**src/rtl/scara_move_sequencer.sv**
```systemverilog
// scara_move_sequencer: queues two-joint move commands and sequences each one into both stepper drivers
module scara_move_sequencer #(
   parameter int DEPTH     = 4,
   parameter int SETUP_CYC = 10,
   parameter int PULSE_CYC = 10
) (
   input  logic                     clk_50,
   input  logic                     reset_n,
   input  logic                     cmd_valid,
   output logic                     cmd_ready,
   input  logic [7:0]               cmd_steps_a,
   input  logic [7:0]               cmd_steps_b,
   input  logic                     cmd_dir_a,
   input  logic                     cmd_dir_b,
   input  logic                     cmd_fast,
   input  logic                     abort,
   input  logic                     fin_a,
   input  logic                     fin_b,
   output logic [7:0]               steps_a,
   output logic [7:0]               steps_b,
   output logic                     dir_a,
   output logic                     dir_b,
   output logic                     fast,
   output logic                     new_in,
   output logic                     motor_en,
   output logic                     busy,
   output logic                     move_done,
   output logic [$clog2(DEPTH):0]   queue_count
);
   localparam int AW   = $clog2(DEPTH);
   localparam int CW   = AW + 1;
   localparam int TMAX = (SETUP_CYC > PULSE_CYC) ? SETUP_CYC : PULSE_CYC;
   localparam int TW   = $clog2(TMAX + 1);
   localparam logic [2:0] IDLE   = 3'd0;
   localparam logic [2:0] SETUP  = 3'd1;
   localparam logic [2:0] PULSE  = 3'd2;
   localparam logic [2:0] SETTLE = 3'd3;
   localparam logic [2:0] RUN    = 3'd4;
   localparam logic [2:0] DONE   = 3'd5;
   logic [2:0]    state;
   logic [AW-1:0] wr_ptr;
   logic [AW-1:0] rd_ptr;
   logic [CW-1:0] count;
   logic [TW-1:0] timer;
   logic [18:0]   mem [DEPTH];
   logic          push;
   logic          pop;
   assign cmd_ready   = count < CW'(DEPTH);
   assign queue_count = count;
   assign busy        = state != IDLE;
   assign push        = cmd_valid & cmd_ready;
   assign pop         = (state == IDLE) && (count != '0);
   always_ff @(posedge clk_50) begin
      if (push)
         mem[wr_ptr] <= {cmd_fast, cmd_dir_b, cmd_dir_a, cmd_steps_b, cmd_steps_a};
   end
   always_ff @(posedge clk_50) begin
      if (!reset_n) begin
         state     <= IDLE;
         wr_ptr    <= '0;
         rd_ptr    <= '0;
         count     <= '0;
         timer     <= '0;
         steps_a   <= '0;
         steps_b   <= '0;
         dir_a     <= 1'b0;
         dir_b     <= 1'b0;
         fast      <= 1'b0;
         new_in    <= 1'b0;
         motor_en  <= 1'b0;
         move_done <= 1'b0;
      end else if (abort) begin
         state     <= IDLE;
         wr_ptr    <= '0;
         rd_ptr    <= '0;
         count     <= '0;
         timer     <= '0;
         new_in    <= 1'b0;
         motor_en  <= 1'b0;
         move_done <= 1'b0;
      end else begin
         if (push)
            wr_ptr <= wr_ptr + 1'b1;
         if (pop)
            rd_ptr <= rd_ptr + 1'b1;
         count     <= count + CW'(push) - CW'(pop);
         move_done <= 1'b0;
         case (state)
            IDLE: if (pop) begin
               {fast, dir_b, dir_a, steps_b, steps_a} <= mem[rd_ptr];
               state    <= SETUP;
               timer    <= '0;
               motor_en <= 1'b1;
            end
            // one extra setup cycle puts the new_in rise 12 cycles after the push
            SETUP: if (timer == TW'(SETUP_CYC)) begin
               state  <= PULSE;
               new_in <= 1'b1;
               timer  <= '0;
            end else
               timer <= timer + 1'b1;
            PULSE: if (timer == TW'(PULSE_CYC - 1)) begin
               state  <= SETTLE;
               new_in <= 1'b0;
               timer  <= '0;
            end else
               timer <= timer + 1'b1;
            SETTLE: if (timer == TW'(1)) begin
               state <= RUN;
               timer <= '0;
            end else
               timer <= timer + 1'b1;
            RUN: if (fin_a & fin_b) begin
               state     <= DONE;
               move_done <= 1'b1;
            end
            DONE: begin
               state    <= IDLE;
               motor_en <= 1'b0;
            end
            default: state <= IDLE;
         endcase
      end
   end
endmodule

```
**config.mk**
```make
export PLATFORM = ihp-sg13g2
export DESIGN_NAME = scara_move_sequencer
export DESIGN_NICKNAME = d
export VERILOG_FILES = /design/src/rtl/scara_move_sequencer.sv
export SDC_FILE = /design/constraint.sdc
export NUM_CORES = 1
export LEC_CHECK = 0
export BUFFER_PORTS_ARGS = -buffer_cell sg13g2_buf_2
export CAP_MARGIN = 20
export CORE_MARGIN = 20
export CORE_UTILIZATION = 63
export CTS_CLUSTER_DIAMETER = 200
export DETAILED_ROUTE_END_ITERATION = 12
export GPL_TIMING_DRIVEN = 0
export MAX_ROUTING_LAYER = Metal4
export PLACE_DENSITY = 0.87
export SYNTH_ARGS = -nofsm -noshare
export SYNTH_HDL_FRONTEND = slang
export SYNTH_SLANG_ARGS = --single-unit
```
**constraint.sdc**
```tcl
create_clock -name clk_50 -period 2 [get_ports clk_50]
set_input_delay 0.1 -clock clk_50 [delete_from_list [all_inputs] [get_ports clk_50]]
set_output_delay 0.1 -clock clk_50 [all_outputs]
set_load 0.02 [all_outputs]
```
==> After elaboration in Yosys (flattened, before gate mapping) <==
Memories as Yosys holds them, arrays and structs flattened. A register that Yosys moved wholly into a read port is not among the register bits.
Index checks and enable logic that the tools add are counted.
{ "op_classes": {"add_sub_neg": 5, "magnitude_cmp": 1, "n_eq_ne": 13, "muxes": 19, "n_bitwise": 5, "n_reduce_logical": 15} }
{ "ops": {"columns": ["operator", "count"], "rows": [
  ["two-way mux 4 bit", 4],
  ["case mux 4 bit (4 select lines)", 1],
  ["two-way mux 3 bit", 5],
  ["case mux 3 bit (5 select lines)", 1],
  ["!= test 2 bit (second input constant)", 5],
  ["equality test 4 bit (second input constant)", 2],
  ["equality test 3 x 2 -> 1 bit (second input constant)", 2],
  ["equality test 3 bit (second input constant)", 2],
  ["two-way mux 1 bit", 6],
  ["AND reduction 3 bit", 2],
  ["nonzero test 3 bit", 2],
  ["AND reduction 5 bit", 1],
  ["adder 2 x 1 -> 2 bit (second input constant)", 2],
  ["adder 4 x 1 -> 4 bit (second input constant)", 1],
  ["equality test 4 x 1 -> 1 bit (second input constant)", 1],
  ["case mux 1 bit (2 select lines)", 2],
  ["AND reduction 2 bit", 2],
  ["nonzero test 2 bit", 2],
  ["nonzero test 4 bit", 1],
  ["adder 3 x 1 -> 3 bit", 1],
  ["equality test 3 x 1 -> 1 bit (second input constant)", 1],
  ["zero test 3 bit", 1],
  ["less-than comparator 3 bit (second input constant)", 1],
  ["inverter 1 bit", 3],
  ["6 further kinds", 7]
]} }
{ "word_totals": {"regBits": 17, "ram_bits": 76, "wordCells": 67, "mem_count": 1} }
{ "memory_table": {"columns": ["name", "words", "width", "read_ports", "rd_clocked_by_memory_dff", "wr", "line_no", "rtl"], "rows": [
  ["mem", 4, 19, 1, 1, 1, "45", "logic [18:0] mem [DEPTH];"]
]} }

==> Longest topological paths before layout <==
Gate-level depths: netlist (run 1).
{ "depth": {"depth_word": 4, "ltp_mapped": 8} }

==> Worst setup path before layout (run 1) <==
Ideal clock, no wire load.
{ "synth_timing": {"path_kind": "reg2reg", "from": "register state[0]", "to": "register dir_a", "setup_time_ns": 0.117, "t_arrival_ns": 1.031, "path_slack_ns": 0.852, "path_stages_with_launch": 9, "path_buffers": 4, "synth_period_minus_slack_ns": 1.148, "path_cell_list": "dfrbpq_1 buf_16 or3_1 buf_4 nor3_2 buf_8 buf_16 mux2_1 and2_1"} }
{ "synth_via": {"elab_chain_len": 3} }
{ "synth_rtl": {"columns": ["item", "line_no", "rtl"], "rows": [
  ["from (decl)", "40", "logic [2:0] state;"],
  ["from (signal assigned)", "59", "state <= IDLE;"],
  ["from (signal assigned)", "73", "state <= IDLE;"],
  ["from (signal assigned)", "91", "state <= SETUP;"],
  ["zero test 3 bit (*)", "52, 88", null],
  ["logical AND 1 bit", "52", "assign pop = (state == IDLE) && (count != '0);"],
  ["AND reduction 3 bit (no source line) (*)", null, null],
  ["to (signal assigned)", "90", "{fast, dir_b, dir_a, steps_b, steps_a} <= mem[rd_ptr];"],
  ["to (decl)", "21", "output logic dir_a,"]
]} }
Mark *: on every way between the ends. The rest lies on a longest branch, timed or not.
A chain may end at the register's enable or synchronous reset.

==> Worst setup path after layout (run 1) <==
{ "layout_timing": {"from": "register state[0]", "to": "register steps_b[5]"} }
{ "layout_via": {"elab_chain_len": 3} }
{ "layout_rtl": {"columns": ["item", "line_no", "rtl"], "rows": [
  ["zero test 3 bit (*)", "52, 88", null],
  ["logical AND 1 bit", "52", null],
  ["AND reduction 3 bit (no source line) (*)", null, null],
  ["to (signal assigned)", "90", null],
  ["to (decl)", "20", "output logic [7:0] steps_b,"]
]} }
Marks and branches as above.

==> qor.csv, run 1 <==
metric,value,unit
status,"finished, violations left",
failing checks,fanout limit,
first-pass GRT wire length,25340,um
initial antenna violation count,0,
Clock Sinks,112,
detailed-route via count,3356,
DRC viols,0,
Synth warnings,1,
chip width,163.7,um
n_taps,0,
Layout area overhead,22.40,%
CTS tree,built,
Netlist cell types,35,
RSZ-0062 raised after global routing,no,
HP Class,input pin to flop,
largest net degree at the start of global routing,17,
vias per cell,5.669,
Finished Layout Cells,592,
total track usage,0.1185,
final core occ,0.7907,
pwr/cell area,429.1,mW/mm^2
Slew Limit Fails,0,
CP required,2.22,ns
Placed Area,0.01106,sq mm
max-fanout violation count,1,
drt total wl,16250,um
port bufs,51,
hold path cells,4,
RD Place Congestion,0.6079,
"Primary FF master, synth",dfrbpq_1,
Worst Path Max Fanout,8,
RR Endpoint,steps_b[5]$_SDFFE_PN0P_,
Least-Margin Pin Slew,0.4654,ns
Mapped Area,0.009640,sq mm
CP Class,flop to flop,
FF-to-FF path depth,11,
WP data arrival,2.03,ns
core area,0.01492,sq mm
die footprint,0.02680,sq mm
DP Cell Count,554,
leakage,0.2885,uW
Synth Register Bits,112,
worst reg2reg path startpoint,state[0]$_SDFFE_PP0P_,
Die H,163.7,um
vias in the first global route,3616,
Fillers,555,
Max Cap Viol,0,
Worst Clk Skew,0.006145,ns
final hold viol count,0,
H-tree depth,4,
cts bufs inserted,17,
Hold Path End,state[0]$_SDFFE_PP0P_,
Rel. slew slack,0.8144,
Starting Density,0.6460,
Congestion Overflow GR,0,
site row count,32,
setup bufs post-CTS,0,
Syn Inst Count,371,
Routed WL per cell,27.45,um
Post-DP HPWL,11990,um
post-synthesis sequential area ratio,0.5692,
post-route minimum period,1.803,ns
I/O pin count,52,
"Design Area, Final",0.01180,sq mm
slack of the worst reg-to-reg path,0.20,ns
"Net count, final",619,
Ant. Diodes,0,
final number of setup-violating endpoints,0,
"CTS clk-pin slew, worst paths",0.04,ns
startpoint type of the worst setup path,flop,
crit share post-route,0.9016,
1st-iter DRT viols,125,
Worst VDD drop,3874,uV
crit end category,flop,
layout cell share with drive strength beyond 1,0.1824,
worst skew pair latency,0.34,ns
Max Freq,554.6,MHz
remaining antenna violation count after routing,0,
worst hold margin,0.03334,ns
"Avg Cell Area, Syn",25.98,sq um
DRT Pass-1 Iters,4,
clk buf depth,2,
hold path start,fin_a,
root buf cell,buf_4,
## critical path, cell delays in order, from the launching register on
cell      delay, ns
dfrbpq_1       0.20
buf_16         0.09
buf_1          0.14
or3_1          0.18
buf_4          0.10
nor3_2         0.11
buf_8          0.11
buf_2          0.18
buf_16         0.12
buf_2          0.16
mux2_1         0.21
and2_1         0.09
## cells by family after synthesis
family | synth area share
muxes | 0.2575
buffers and inverters | 0.06475
other | 0.0007529
xor gates and xnor gates | 0.009035
and+or+nand+nor | 0.07548
AOI/OAI and AO/OA | 0.02333
DFF | 0.5692
## power breakdown
group	total [uW]	internal (uW)	switching [uW]
clock network	1100	604	499
logic	474	296	178
registers	3490	3380	104
total	5060	4280	781
## final cells by class
class,instances,area (sq um),area share
Clock buffer,17,391.9,0.03322
Multi-Input combinational cell,221,3522,0.2985
Sequential cell,112,5487,0.4650
Buffer,29,580.6,0.04921
Timing Repair Buffer,93,961.6,0.08150
Inverter,8,43.55,0.003691
Tie cell,112,812.9,0.06889
## sequential cells by signal, summed over array words and instances, names as in the netlist
name	flops
move_done	1
steps_a	8
fast	1
queue_count	3
motor_en	1
steps_b	8
dir_a	1
new_in	1
mem	76
wr_ptr	2
dir_b	1
rd_ptr	2
timer	4
state	3
## Yosys cell counts (all sizes together), types with 4 or more instances
| cell | instances | area, sq um |
|---|---|---|
| nor3 | 13 | 132.5 |
| dfrbpq | 112 | 5487 |
| nand3 | 5 | 45.36 |
| xnor2 | 4 | 58.06 |
| o21ai | 8 | 72.58 |
| and2 | 21 | 190.5 |
| inv | 8 | 43.55 |
| nor2 | 17 | 127.0 |
| nand2 | 7 | 54.43 |
| buf | 28 | 566.1 |
| nand2b | 4 | 36.29 |
| mux4 | 19 | 723.9 |
| a21oi | 9 | 81.65 |
| mux2 | 96 | 1758 |
## worst max-delay path by stage
stage / endpoint / start / slack (ns) / cells past startpoint
after floorplan: dir_a$_SDFFE_PN0P_ / state[0]$_SDFFE_PP0P_ / 0.85 / 8
after global placement: steps_b[4]$_SDFFE_PN0P_ / state[0]$_SDFFE_PP0P_ / 0.80 / 8
after detailed placement: steps_a[0]$_SDFFE_PN0P_ / state[0]$_SDFFE_PP0P_ / -0.04 / 11
after CTS: steps_b[7]$_SDFFE_PN0P_ / state[0]$_SDFFE_PP0P_ / 0.08 / 11
after global routing: steps_b[5]$_SDFFE_PN0P_ / state[0]$_SDFFE_PP0P_ / 0.1 / 11
final: steps_b[5]$_SDFFE_PN0P_ / state[0]$_SDFFE_PP0P_ / 0.20 / 11
## cell usage in the layout (no fill, tap or decap), drive strengths merged, types with 4 or more instances in the layout
master         n
mux4          19
tiehi        112
dfrbpq       112
and2          21
xnor2          4
mux2          96
nand3          5
nand2b         4
a21oi          9
dlygate4sd3   21
o21ai          8
nor2          17
nand2          7
buf          117
inv            8
nor3          13
## routing by layer
metal   routed length, um  GRT usage  vias to the layer above
Metal3               6293     0.1213                       72
Metal1                  -          -                     1756
Metal5                  0          -                        -
Metal4                354   0.002065                        0
Metal2               9601     0.2315                     1528
## per-stage QoR
| step | total power [uW] | worst slack (ns) | TNS, ns |
|---|---|---|---|
| 5_1_grt | 5196 | 0.09652 | 0 |
| 3_5_place_dp | 3950 | -0.04209 | -0.2796 |
| 2_1_floorplan | 3817 | 0.8521 | 0 |
| 3_3_place_gp | 3911 | 0.7988 | 0 |
| 6_report | 5063 | 0.1968 | 0 |
| 4_1_cts | 5073 | 0.08387 | 0 |
## repair_timing
item | 4_1_cts | 5_1_grt
hold buffers | 21 | 0
endpoints found under the setup margin | 8 | 6
gates resized for setup | 1 | 1
endpoints found under the hold margin | 76 | 0
cloned | 0 | 0
Power figures use the tool's default switching activity.
==> inputs of run 2 (changes only) <==
--- a/config.mk
+++ b/config.mk
@@ -10,3 +10,3 @@
 export CORE_MARGIN = 20
-export CORE_UTILIZATION = 63
+export CORE_UTILIZATION = 59
 export CTS_CLUSTER_DIAMETER = 200
@@ -15,3 +15,3 @@
 export MAX_ROUTING_LAYER = Metal4
-export PLACE_DENSITY = 0.87
+export PLACE_DENSITY = 0.82
 export SYNTH_ARGS = -nofsm -noshare
==> constraint.sdc (replaced) <==
create_clock -name clk_50 -period 1.7 [get_ports clk_50]
set_input_delay 0.085 -clock clk_50 [delete_from_list [all_inputs] [get_ports clk_50]]
set_output_delay 0.085 -clock clk_50 [all_outputs]
set_load 0.01 [all_outputs]
==> qor.csv, run 2 (same netlist as run 1, synthesis figures left out) <==
metric,value,unit
Slew Limit Fails,0,
Starting Density,0.6075,
Logic pwr share,0.091,
1st-iter DRT viols,116,
"Net count, final",619,
CTS tree,built,
crit share post-route,0.9058,
WP data arrival,1.76,ns
biggest regs,"mem x76, steps_a x8, steps_b x8",
DRC viols,0,
Least-Margin Pin Slew,0.4261,ns
root buf cell,buf_4,
die footprint,0.02817,sq mm
clock share of power,0.218,
Layout area overhead,22.77,%
Seq pwr share,0.690,
worst skew pair latency,0.34,ns
crit end category,flop,
Routed WL per cell,25.31,um
Ant. Diodes,0,
Die H,167.8,um
status,"finished, violations left",
vias in the first global route,3544,
DP Cell Count,554,
first-pass GRT wire length,24030,um
Metal3 wire len,6252,um
final core occ,0.7459,
final number of setup-violating endpoints,0,
Max Cap Viol,0,
wl on Metal2,8580,um
I/O pin count,52,
CP Class,flop to flop,
Biggest register,mem,
cts bufs inserted,17,
max-fanout violation count,1,
RSZ-0062 raised after global routing,no,
max reg flops,76,
failing checks,fanout limit,
core area,0.01587,sq mm
clk buf depth,2,
Finished Layout Cells,592,
layout cell share with drive strength beyond 1,0.1976,
detailed-route via count,3217,
"Design Area, Final",0.01184,sq mm
leakage,0.3450,uW
H-tree depth,4,
pwr/cell area,500.7,mW/mm^2
final hold viol count,0,
remaining antenna violation count after routing,0,
"CTS clk-pin slew, worst paths",0.04,ns
Clock Sinks,112,
Worst Path Max Fanout,8,
WL Metal4,150,um
DRT Pass-1 Iters,4,
port bufs,51,
Max Freq,649.4,MHz
Post-DP HPWL,11650,um
Worst Clk Skew,0.003648,ns
Worst VDD drop,7563,uV
CP required,1.92,ns
RD Place Congestion,0.6192,
chip width,167.8,um
Rel. slew slack,0.8301,
n_taps,0,
Placed Area,0.01106,sq mm
HP Class,input pin to flop,
post-route minimum period,1.540,ns
startpoint type of the worst setup path,flop,
most frequent cells in the layout,"112 x dfrbpq_1, 112 x tiehi, 87 x mux2_1",
site row count,33,
worst hold margin,0.03238,ns
drt total wl,14980,um
Congestion Overflow GR,0,
largest net degree at the start of global routing,17,
Net Sw Power,886.5,uW
total track usage,0.1053,
initial antenna violation count,0,
P_int,5039,uW
vias per cell,5.434,
Sw Share,0.1496,
==> run 2: cell types whose count changed in the layout (fill, tap and decap cells not counted) <==
cell | previous run | this run
buf_1 | 25 | 16
buf_4 | 7 | 8
buf_2 | 55 | 62
buf_8 | 26 | 27
==> run 2: power groups by stage <==
stage,clock network [uW],registers [uW],logic (uW)
after floorplan,0,4090,393
final,1290,4090,542
after detailed placement,0,4130,506
after global placement,0,4110,479
after global routing,1410,4110,591
after CTS,1320,4090,541
==> run 2: path summary, 6_finish.rpt <==
path         slack, ns                    end  cells after the start             startpoint
max               0.16     dir_a$_SDFFE_PN0P_                     11  state[0]$_SDFFE_PP0P_
min               0.03  state[0]$_SDFFE_PP0P_                      4                  fin_a
max reg2reg       0.16     dir_a$_SDFFE_PN0P_                     11  state[0]$_SDFFE_PP0P_
min reg2reg       0.31  motor_en$_SDFFE_PP0P_                      2  motor_en$_SDFFE_PP0P_
==> run 2: worst max-delay path, cell delays in order, from the launching register on <==
cell and delay (ns):
dfrbpq_1 0.20, buf_16 0.08, buf_2 0.11, or3_1 0.16
buf_4 0.10, nor3_2 0.12, buf_8 0.11, buf_8 0.10
buf_16 0.08, buf_4 0.12, mux2_1 0.17, and2_1 0.08
==> run 2: cell type report <==
class / count / area (sq um)
clock buffer: 17 / 391.9
inverter: 8 / 43.55
timing repair buffer: 93 / 997.9
multi-input combinational: 221 / 3522
sequential: 112 / 5487
buffer: 29 / 580.6
fill: 629 / 4032
tie: 112 / 812.9
==> run 2: per-stage QoR <==
step           total power (uW)  worst slack (ns)  setup TNS [ns]
6_report                   5926            0.1602               0
5_1_grt                    6111           0.06557               0
4_1_cts                    5958           0.02582               0
3_5_place_dp               4638           -0.3268          -4.161
3_3_place_gp               4593            0.4991               0
2_1_floorplan              4483            0.5620               0
==> run 2: routing by layer <==
layer	share of wire	vias to the layer above	track usage
Metal5	0	-	-
Metal4	0.010	0	0
Metal3	0.42	41	0.1107
Metal2	0.57	1420	0.2034
Metal1	-	1756	-
==> run 2: repair_timing <==
| item | in CTS | in global routing |
|---|---|---|
| hold buffers | 21 | 0 |
| endpoints found under the setup margin | 42 | 32 |
| hold endpoints to repair | 77 | 0 |
| setup buffers | 0 | 0 |
| resized for setup | 8 | 6 |
==> inputs of run 3 (changes only) <==
--- a/config.mk
+++ b/config.mk
@@ -10,3 +10,3 @@
 export CORE_MARGIN = 20
-export CORE_UTILIZATION = 59
+export CORE_UTILIZATION = 45
 export CTS_CLUSTER_DIAMETER = 200
@@ -15,3 +15,3 @@
 export MAX_ROUTING_LAYER = Metal4
-export PLACE_DENSITY = 0.82
+export PLACE_DENSITY = 0.65
 export SYNTH_ARGS = -nofsm -noshare
==> constraint.sdc (replaced) <==
create_clock -name clk_50 -period 1.7 [get_ports clk_50]
set_input_delay 0.425 -clock clk_50 [delete_from_list [all_inputs] [get_ports clk_50]]
set_output_delay 0.425 -clock clk_50 [all_outputs]
set_load 0.1 [all_outputs]
==> qor.csv, run 3 (same netlist as run 1, synthesis figures left out) <==
metric,value,unit
status,"finished, violations left",
failing checks,fanout limit,
pwr/cell area,574.1,mW/mm^2
"slowest stage delay, CP",0.22,ns
Worst path top cell family by delay,buffers and inverters,
site row count,38,
WP data arrival,1.16,ns
layout cell share with drive strength beyond 1,0.2049,
most frequent cells in the layout,"112 x dfrbpq_1, 112 x tiehi, 87 x mux2_1",
HP Class,input pin to flop,
Worst VDD drop,4738,uV
GR Layer Usage Metal4,0,
hold path cells,3,
Layout area overhead,22.92,%
Routed WL per cell,27.83,um
"most used cell, CP",buf_2,
root buf cell,buf_8,
FF-to-FF path depth,11,
"CTS clk-pin slew, worst paths",0.03,ns
Biggest register,mem,
RR Endpoint,dir_a$_SDFFE_PN0P_,
final number of setup-violating endpoints,0,
Post-DP HPWL,12170,um
RSZ-0062 raised after global routing,no,
clk buf depth,2,
WL Metal4,191,um
final core occ,0.5654,
1st-iter DRT viols,140,
CP Class,flop to primary output,
vias in the first global route,3469,
largest net degree at the start of global routing,17,
die footprint,0.03473,sq mm
CP startpoint,state[0]$_SDFFE_PP0P_,
Fillers,1055,
"Power, Total",6803,uW
biggest regs,"mem x76, steps_a x8, steps_b x8",
worst reg2reg path startpoint,state[0]$_SDFFE_PP0P_,
detailed-route via count,3147,
final hold viol count,0,
port bufs,51,
Ant. Diodes,0,
Placed Area,0.01106,sq mm
Least-Margin Pin Slew,0.4547,ns
Metal3 wire len,6869,um
max-fanout violation count,1,
RD Place Congestion,0.6072,
Worst Clk Skew,0.004787,ns
core area,0.02096,sq mm
CTS tree,built,
first-pass GRT wire length,24470,um
"Net count, final",598,
DRC viols,0,
"Buf+Inv Stages, Crit Path",4,
Clock Sinks,112,
total track usage,0.09028,
max reg flops,76,
Slew Limit Fails,0,
DRT Pass-1 Iters,4,
CP max-delay cell,buf_2,
drt total wl,15890,um
n_taps,0,
Max Cap Viol,0,
global-route Metal2 utilization,0.1638,
wl on Metal2,8831,um
Die H,186.4,um
vias per cell,5.511,
GR peak layer,Metal2,
Hold Path End,move_done$_SDFF_PP0_,
slack of the worst reg-to-reg path,0.13,ns
remaining antenna violation count after routing,0,
crit share post-route,0.9330,
Starting Density,0.4599,
initial antenna violation count,0,
Worst Path Max Fanout,8,
I/O pin count,52,
Metal3 Use GR,0.1033,
chip width,186.4,um
worst skew pair latency,0.30,ns
Congestion Overflow GR,0,
Rel. slew slack,0.8187,
H-tree depth,4,
post-route minimum period,1.586,ns
hold path start,fin_b,
"Design Area, Final",0.01185,sq mm
Max Freq,630.5,MHz
crit path cell chain,buf_16 -> buf_2 -> or3_1 -> buf_4 -> buf_2,
leakage,0.6589,uW
CP required,1.27,ns
crit end category,primary output,
cts bufs inserted,17,
startpoint type of the worst setup path,flop,
## run 3: area by class of cell
class	instances	area [sq um]	share of cell area
Timing Repair Buffer	72	655.0	0.05528
Multi-Input combinational cell	221	3522	0.2972
Buffer	29	580.6	0.04900
Sequential cell	112	5487	0.4630
Tie cell	112	812.9	0.06860
Inverter	8	43.55	0.003675
Clock buffer	17	749.3	0.06324
## run 3: tightest hold or removal path, delay by kind of cell
kind                   cells  cell delay, ns
buffers and inverters      2            0.09
AND/OR/NAND/NOR            1            0.05
## run 3: routing by layer
layer,share of wire,up-vias
Metal5,0,-
Metal4,0.012,0
Metal3,0.43,39
Metal2,0.56,1389
Metal1,-,1719
## run 3: worst max-delay path by stage
stage	end	slack, ns	cells after the start
floorplan	mem[0][10]$_DFFE_PP_	0.37	7
global placement	mem[2][13]$_DFFE_PP_	0.28	7
detailed placement	dir_a$_SDFFE_PN0P_	-0.38	11
CTS	mem[2][11]$_DFFE_PP_	0.01	9
global route	dir_a$_SDFFE_PN0P_	0.03	11
finish	busy	0.11	5
## run 3: what timing repair did
| item | in CTS | in global routing |
|---|---|---|
| setup endpoints to repair | 45 | 36 |
| setup buffers | 0 | 0 |
| hold buffers | 0 | 0 |
| gates resized for setup | 9 | 5 |
## run 3: stage by stage
step                cells  setup slack, ns  TNS, ns  hold WS [ns]
finish                571           0.1140        0        0.2991
global route          571          0.03297        0        0.2741
CTS                   571          0.01068        0        0.2777
detailed placement    554          -0.3826   -14.11        0.3032
global placement      533           0.2819        0        0.3022
floorplan             482           0.3679        0        0.2985
## run 3: power breakdown
group / internal, uW / switching, uW
clock: 1410 / 717
combinational: 327 / 257
sequential: 3980 / 107
total: 5720 / 1080
